$ cat src/rtl/motif_pkg.sv
// ============================================================================
// Module      : motif_pkg
// Description : Motif codes shared with motif_classifier, and scheduler states.
// Revision    : 1.0 - initial release
// ============================================================================
`default_nettype none

package motif_pkg;

    localparam logic [3:0] MOTIF_STATIC   = 4'h0;
    localparam logic [3:0] MOTIF_RESERVED = 4'hF;
    localparam logic [3:0] MOTIF_ERR      = MOTIF_RESERVED;

    localparam logic [1:0] C_ST_IDLE  = 2'd0;
    localparam logic [1:0] C_ST_ISSUE = 2'd1;
    localparam logic [1:0] C_ST_WAIT  = 2'd2;
    localparam logic [1:0] C_ST_RESP  = 2'd3;

    typedef enum logic [1:0] {
        ST_IDLE  = C_ST_IDLE,
        ST_ISSUE = C_ST_ISSUE,
        ST_WAIT  = C_ST_WAIT,
        ST_RESP  = C_ST_RESP
    } sched_state_t;

endpackage

`default_nettype wire

$ cat src/rtl/motif_sched_if.sv
// ============================================================================
// Module      : motif_sched_if
// Description : Request, classifier and response channels of motif_sched.
// Revision    : 1.0 - initial release
// ============================================================================
`default_nettype none

interface motif_sched_if #(
    parameter int NUM_REQ = 4,
    parameter int ID_W    = 2
);
    logic [NUM_REQ-1:0]    req_valid;
    logic [64*NUM_REQ-1:0] req_delta;
    logic [NUM_REQ-1:0]    req_ready;
    logic [63:0]           cls_delta;
    logic                  cls_delta_valid;
    logic [3:0]            cls_motif_id;
    logic                  cls_motif_valid;
    logic                  rsp_valid;
    logic                  rsp_ready;
    logic [ID_W-1:0]       rsp_id;
    logic [3:0]            rsp_motif;
    logic                  rsp_err;
    logic                  busy;
    logic [7:0]            err_count;

    // master is the scheduler; slave is the requester/classifier/consumer side
    modport master (
        input  req_valid, req_delta, cls_motif_id, cls_motif_valid, rsp_ready,
        output req_ready, cls_delta, cls_delta_valid, rsp_valid, rsp_id,
               rsp_motif, rsp_err, busy, err_count
    );

    modport slave (
        output req_valid, req_delta, cls_motif_id, cls_motif_valid, rsp_ready,
        input  req_ready, cls_delta, cls_delta_valid, rsp_valid, rsp_id,
               rsp_motif, rsp_err, busy, err_count
    );
endinterface

`default_nettype wire

$ cat src/rtl/motif_sched_rr_arbiter.sv
// ============================================================================
// Module      : rr_arbiter
// Description : Combinational round-robin arbiter, searching up from last_grant+1.
// Revision    : 1.0 - initial release
// ============================================================================
`default_nettype none

module rr_arbiter #(
    parameter int NUM_REQ = 4,
    parameter int ID_W    = $clog2(NUM_REQ)
) (
    input  logic [NUM_REQ-1:0] req,
    input  logic [ID_W-1:0]    last_grant,
    output logic [NUM_REQ-1:0] grant,
    output logic [ID_W-1:0]    grant_idx,
    output logic               any_grant
);

    int w_pos;

    always_comb begin
        grant     = '0;
        grant_idx = '0;
        any_grant = 1'b0;
        w_pos     = 0;
        for (int k = 1; k <= NUM_REQ; k++) begin
            w_pos = (int'(last_grant) + k) % NUM_REQ;
            if (!any_grant && req[ID_W'(w_pos)]) begin
                grant[ID_W'(w_pos)] = 1'b1;
                grant_idx           = ID_W'(w_pos);
                any_grant           = 1'b1;
            end
        end
    end

endmodule

`default_nettype wire

$ cat src/rtl/motif_sched.sv
// ============================================================================
// Module      : motif_sched
// Description : Round-robin sharing of one motif_classifier with timeout watchdog.
// Revision    : 1.0 - initial release
// ============================================================================
`default_nettype none

module motif_sched
    import motif_pkg::*;
#(
    parameter int NUM_REQ = 4,
    parameter int ID_W    = 2,
    parameter int TIMEOUT = 8
) (
    input  logic          clk,
    input  logic          rst_n,
    motif_sched_if.master bus
);

    sched_state_t       r_state;
    logic [ID_W-1:0]    r_last_grant;
    logic [7:0]         r_cnt;
    logic [NUM_REQ-1:0] w_grant;
    logic [ID_W-1:0]    w_grant_idx;
    logic               w_any;
    logic [63:0]        w_sel_delta;

    rr_arbiter #(
        .NUM_REQ (NUM_REQ),
        .ID_W    (ID_W)
    ) u_arb (
        .req        (bus.req_valid),
        .last_grant (r_last_grant),
        .grant      (w_grant),
        .grant_idx  (w_grant_idx),
        .any_grant  (w_any)
    );

    assign w_sel_delta   = bus.req_delta[int'(w_grant_idx)*64 +: 64];
    assign bus.req_ready = (r_state == ST_IDLE) ? w_grant : '0;
    assign bus.busy      = (r_state != ST_IDLE);

    always_ff @(posedge clk or negedge rst_n) begin
        if (!rst_n) begin
            r_state             <= ST_IDLE;
            r_last_grant        <= ID_W'(NUM_REQ - 1);
            r_cnt               <= '0;
            bus.cls_delta       <= '0;
            bus.cls_delta_valid <= 1'b0;
            bus.rsp_valid       <= 1'b0;
            bus.rsp_id          <= '0;
            bus.rsp_motif       <= MOTIF_STATIC;
            bus.rsp_err         <= 1'b0;
            bus.err_count       <= '0;
        end else begin
            bus.cls_delta_valid <= 1'b0;
            case (r_state)
                ST_IDLE: begin
                    // A grant is only ever given to a valid requester, so any grant is a handshake
                    if (w_any) begin
                        bus.cls_delta       <= w_sel_delta;
                        bus.cls_delta_valid <= 1'b1;
                        bus.rsp_id          <= w_grant_idx;
                        r_last_grant        <= w_grant_idx;
                        r_state             <= ST_ISSUE;
                    end
                end
                ST_ISSUE: begin
                    r_cnt   <= '0;
                    r_state <= ST_WAIT;
                end
                ST_WAIT: begin
                    if (bus.cls_motif_valid) begin
                        bus.rsp_motif <= bus.cls_motif_id;
                        bus.rsp_err   <= 1'b0;
                        bus.rsp_valid <= 1'b1;
                        r_state       <= ST_RESP;
                    end else if (r_cnt == 8'(TIMEOUT)) begin
                        bus.rsp_motif <= MOTIF_ERR;
                        bus.rsp_err   <= 1'b1;
                        bus.rsp_valid <= 1'b1;
                        if (bus.err_count != 8'hFF) begin
                            bus.err_count <= bus.err_count + 8'd1;
                        end
                        r_state <= ST_RESP;
                    end else begin
                        r_cnt <= r_cnt + 8'd1;
                    end
                end
                ST_RESP: begin
                    if (bus.rsp_ready) begin
                        bus.rsp_valid <= 1'b0;
                        r_state       <= ST_IDLE;
                    end
                end
                default: r_state <= ST_IDLE;
            endcase
        end
    end

endmodule

`default_nettype wire

$ cat src/flat_wrapper.sv
// flat-port wrapper written by rule: the top's interface ports become plain ports
module motif_sched_flat import motif_pkg::*;
#(
    parameter int NUM_REQ = 4,
    parameter int ID_W    = 2,
    parameter int TIMEOUT = 8
)
  (clk, rst_n, bus_req_valid, bus_req_delta, bus_cls_motif_id, bus_cls_motif_valid, bus_rsp_ready, bus_req_ready, bus_cls_delta, bus_cls_delta_valid, bus_rsp_valid, bus_rsp_id, bus_rsp_motif, bus_rsp_err, bus_busy, bus_err_count);
  motif_sched_if #(.NUM_REQ(NUM_REQ), .ID_W(ID_W)) bus_i ();
  input  logic clk;
  input  logic rst_n;
  input wire logic [$bits(bus_i.req_valid)-1:0] bus_req_valid;
  input wire logic [$bits(bus_i.req_delta)-1:0] bus_req_delta;
  input wire logic [$bits(bus_i.cls_motif_id)-1:0] bus_cls_motif_id;
  input wire logic [$bits(bus_i.cls_motif_valid)-1:0] bus_cls_motif_valid;
  input wire logic [$bits(bus_i.rsp_ready)-1:0] bus_rsp_ready;
  output wire logic [$bits(bus_i.req_ready)-1:0] bus_req_ready;
  output wire logic [$bits(bus_i.cls_delta)-1:0] bus_cls_delta;
  output wire logic [$bits(bus_i.cls_delta_valid)-1:0] bus_cls_delta_valid;
  output wire logic [$bits(bus_i.rsp_valid)-1:0] bus_rsp_valid;
  output wire logic [$bits(bus_i.rsp_id)-1:0] bus_rsp_id;
  output wire logic [$bits(bus_i.rsp_motif)-1:0] bus_rsp_motif;
  output wire logic [$bits(bus_i.rsp_err)-1:0] bus_rsp_err;
  output wire logic [$bits(bus_i.busy)-1:0] bus_busy;
  output wire logic [$bits(bus_i.err_count)-1:0] bus_err_count;
  assign bus_i.req_valid = bus_req_valid;
  assign bus_i.req_delta = bus_req_delta;
  assign bus_i.cls_motif_id = bus_cls_motif_id;
  assign bus_i.cls_motif_valid = bus_cls_motif_valid;
  assign bus_i.rsp_ready = bus_rsp_ready;
  assign bus_req_ready = bus_i.req_ready;
  assign bus_cls_delta = bus_i.cls_delta;
  assign bus_cls_delta_valid = bus_i.cls_delta_valid;
  assign bus_rsp_valid = bus_i.rsp_valid;
  assign bus_rsp_id = bus_i.rsp_id;
  assign bus_rsp_motif = bus_i.rsp_motif;
  assign bus_rsp_err = bus_i.rsp_err;
  assign bus_busy = bus_i.busy;
  assign bus_err_count = bus_i.err_count;
  motif_sched #(.NUM_REQ(NUM_REQ), .ID_W(ID_W), .TIMEOUT(TIMEOUT)) u_core (.clk(clk), .rst_n(rst_n), .bus(bus_i));
endmodule
$ cat config.mk
export PLATFORM = asap7
export DESIGN_NAME = motif_sched_flat
export DESIGN_NICKNAME = d
export VERILOG_FILES = /design/src/rtl/motif_pkg.sv /design/src/rtl/motif_sched_if.sv /design/src/rtl/motif_sched_rr_arbiter.sv /design/src/rtl/motif_sched.sv /design/src/flat_wrapper.sv
export SDC_FILE = /design/constraint.sdc
export NUM_CORES = 1
export LEC_CHECK = 0
export ABC_AREA = 1
export BUFFER_PORTS_ARGS = -buffer_cell BUFx2_ASAP7_75t_R
export CORE_ASPECT_RATIO = 0.7
export CORE_MARGIN = 1.5
export CORE_UTILIZATION = 52
export CORNER = TC
export DETAILED_ROUTE_END_ITERATION = 7
export HOLD_SLACK_MARGIN = 5.0
export PLACE_DENSITY = 0.84
export SLEW_MARGIN = 0
export SYNTH_ARGS = -nofsm -noshare
export SYNTH_HDL_FRONTEND = slang
export SYNTH_SLANG_ARGS = --single-unit
$ cat constraint.sdc
# times in ps, capacitances in fF
create_clock -name clk -period 390 [get_ports clk]
set_input_delay 19.5 -clock clk [delete_from_list [all_inputs] [get_ports clk]]
set_output_delay 19.5 -clock clk [all_outputs]
set_load 2 [all_outputs]
==> flow_metrics.env <==
export IMPL_grt_start_max_net_pins=53
export IMPL_worstPathMaxFanout=8
export IMPL_cts_buffer_depth=2
export IMPL_setup_violations_final=56
export IMPL_port_buffers=351
export IMPL_die_width_um=21.52
export IMPL_violations="negative setup slack"
export IMPL_timing_final_ws_setup_ps=-17.59
export IMPL_remaining_drc_errors=0
export IMPL_cap_violations=0
export IMPL_max_slew_worst_pin_slew_ps=228.5
export IMPL_synth_area_leaders="DFFASRHQNx1 (28%), AOI21x1 (12%), NAND3x1 (11%), NOR2x1 (8.2%), NAND2x1 (8.1%)"
export IMPL_ys_seq_area_share_pct=28.25
export IMPL_yosysTopAreaCellShare_pct=28.25
export IMPL_post_drt_via_cell_ratio=7.100
export IMPL_htreeDepth=3
export IMPL_cts_tree="built"
export IMPL_dr_first_iter_drc_count=252
export IMPL_cts_made_buffers=9
export IMPL_arrival_ps=458
export IMPL_hold_viol_final=0
export IMPL_start_kind="register"
export IMPL_clk_latency_ps=67
export IMPL_power_density_mw_per_mm2=21300
export IMPL_dp_hpwl_mm=2.839
export IMPL_rows=47
export IMPL_period_share_pct=104.5
export IMPL_nNetsFinal=2140
export IMPL_holdWs_ps=6.803
export IMPL_root_buffer="BUFx4"
export IMPL_vias=13994
export IMPL_leakagePower_uw=0.1534
export IMPL_syn2layout_area_growth_pct=55.70
export IMPL_place_gp_congestion=0.5898
export IMPL_die_area_sq_um=343.4
export IMPL_synth_seq_cells=93
export IMPL_dr_pass1_iters=4
export IMPL_initial_core_util_pct=53.25
export IMPL_grtUsageTotal_pct=14.80
export IMPL_rsz0062_at_grt="yes"
export IMPL_hp_class="primary input to register"
export IMPL_peakVddDrop_uv=9447
export IMPL_drive_above_1_share_pct=46.51
export IMPL_diodes=0
export IMPL_grt_pass1_wl_mm=6.562
export IMPL_max_freq_mhz=2453
export IMPL_grt_pass1_vias=12105
export IMPL_synthCells=1036
export IMPL_grt_ovfl_total=0
export IMPL_clock_sinks=93
export IMPL_clk_pin_slew_worst_paths_ps=34
export IMPL_postRouteAntennaNets=0
export IMPL_dp_slack_ps=-8.960
export IMPL_cp_required_ps=440
export IMPL_synthFlopType="DFFASRHQNx1"
export IMPL_die_height_um=15.96
export IMPL_detail_route_wl_per_cell_um=2.503
export IMPL_status="finished with violations"
export IMPL_min_period_ps=407.6
export IMPL_worst_setup_path_end_kind="register"
export IMPL_netlist_area_sq_um=124.8
export IMPL_wirelength_mm=4.933
export IMPL_avgSynthCellArea_sq_um=0.1205
export IMPL_skew_ps=4.214
export IMPL_synth_cell_types=31
export IMPL_synthTopCellsByCount="INVx1 (140), AOI21x1 (129), NOR2x1 (117)"
export IMPL_post_synth_top_count_cell="INVx1"
export IMPL_crit_type="register to register"
export IMPL_pin_count=354
export IMPL_synth_async_reset_ratio_pct=100.0
export IMPL_relSlewSlack_pct=28.59
export IMPL_yosys_area_top_type="DFFASRHQNx1"
export IMPL_final_max_slew_violation_count=0
export IMPL_core_area_sq_um=234.4
export IMPL_ys_warnings_count=1
cell families after synthesis:
| kind of cell | Yosys count | synth area share [%] |
|---|---|---|
| AOI/OAI and AO/OA | 267 | 23.34 |
| xor gates and xnor gates | 9 | 1.157 |
| and+or+nand+nor | 440 | 36.43 |
| DFF | 93 | 28.25 |
| buffers and inverters | 225 | 10.76 |
| other | 2 | 0.07009 |
what timing repair did:
| action | in CTS | in global routing |
|---|---|---|
| hold endpoints to repair | 121 | 58 |
| gates resized for setup | 10 | 71 |
| gates cloned | 2 | 18 |
| pin swaps | 7 | 50 |
| endpoints found under the setup margin | 69 | 70 |
| hold buffers | 313 | 68 |
| setup buffers | 6 | 16 |
path summary, 6_finish.rpt:
check / startpoint / to / slack (ps) / depth (start not counted)
worst max-delay path: u_core.r_last_grant[0]$_DFFE_PN1P_ / u_core.bus.cls_delta[28]$_DFFE_PN0P_ / -18 / 15
worst min-delay path: bus_req_delta[155] / u_core.bus.cls_delta[27]$_DFFE_PN0P_ / 7 / 5
worst max register to register: u_core.r_last_grant[0]$_DFFE_PN1P_ / u_core.bus.cls_delta[28]$_DFFE_PN0P_ / -18 / 15
worst min register to register: u_core.bus.rsp_err$_DFFE_PN0P_ / u_core.bus.rsp_err$_DFFE_PN0P_ / 56 / 1
max in group asynchronous: rst_n / u_core.bus.cls_delta[46]$_DFFE_PN0P_ / 277 / 5
min in group asynchronous: rst_n / u_core.r_last_grant[1]$_DFFE_PN1P_ / 13 / 5
layer usage:
layer,part of all wire [%],track usage [%],wire length (um)
M2,28,31.51,1385
M3,49,29.50,2407
M4,17,6.620,852
M5,5.7,4.580,279
M6,0.061,0,3
M7,0.061,0.1142,3
flip-flops by register name, summed over array words and instances, names as in the netlist:
register and flops:
u_core.bus.cls_delta_valid 1, u_core.bus.err_count 8, u_core.r_cnt 8, u_core.bus.rsp_valid 1
u_core.bus.rsp_err 1, u_core.r_last_grant 2, u_core.bus.rsp_motif 4, u_core.r_state 2
u_core.bus.rsp_id 2, u_core.bus.cls_delta 64
critical path: stages, from the launching register on:
cell	delay (ps)
DFFASRHQNx1	70
BUFx6f	28
BUFx6f	20
NOR2x2	14
BUFx6f	19
OAI21x1	10
NAND2x1	27
NOR3x1	25
BUFx3	26
AOI21x1	20
BUFx10	32
BUFx12f	24
OAI21x1	12
NAND2x1	18
AOI21x1	14
NAND2x1	19
placed cells by master (no fill, tap or decap), drive strengths merged, types with 2 or more instances in the layout:
cell type  instances
OA21               2
NAND3             87
OAI21             55
OA211              5
DFFASRHQN         93
XOR2               8
AND4               3
OR4                2
TIEHI             93
TIELO              2
INV              148
NAND2            119
OR3               74
AOI21            129
AND2               9
AND3              23
BUF              824
AO21              72
AOI22              4
NOR3               2
NOR2             120
metrics by stage:
step	power, uW	setup TNS [ps]	instances	instance area (sq um)	utilization (%)
3_3_place_gp	3328	-52.87	1533	155.8	66.50
4_1_cts	3637	-8.398	1870	181.9	77.63
6_report	4138	-337.8	1971	194.3	82.92
2_1_floorplan	2921	0	1129	128.9	-
3_5_place_dp	3359	-210.6	1533	155.8	66.50
5_1_grt	4249	-866.0	1971	194.3	82.92
report_power, final:
part | total [uW] | switching, uW | internal, uW
Sequential | 546 | 85.4 | 461
Combinational | 3410 | 1990 | 1420
Clock | 180 | 111 | 69.2
Total | 4140 | 2180 | 1950
cell type report:
cell class / count / area (sq um)
clock buffers: 11 / 1.298
clock inverters: 5 / 0.7144
fillers: 859 / 40.04
inverters: 144 / 6.474
multi-input cells: 716 / 76.40
flip-flops and latches: 93 / 35.25
well taps: 94 / 2.741
tie cells: 95 / 4.155
repair buffers: 813 / 67.29
(Power assumes the default switching activity.)
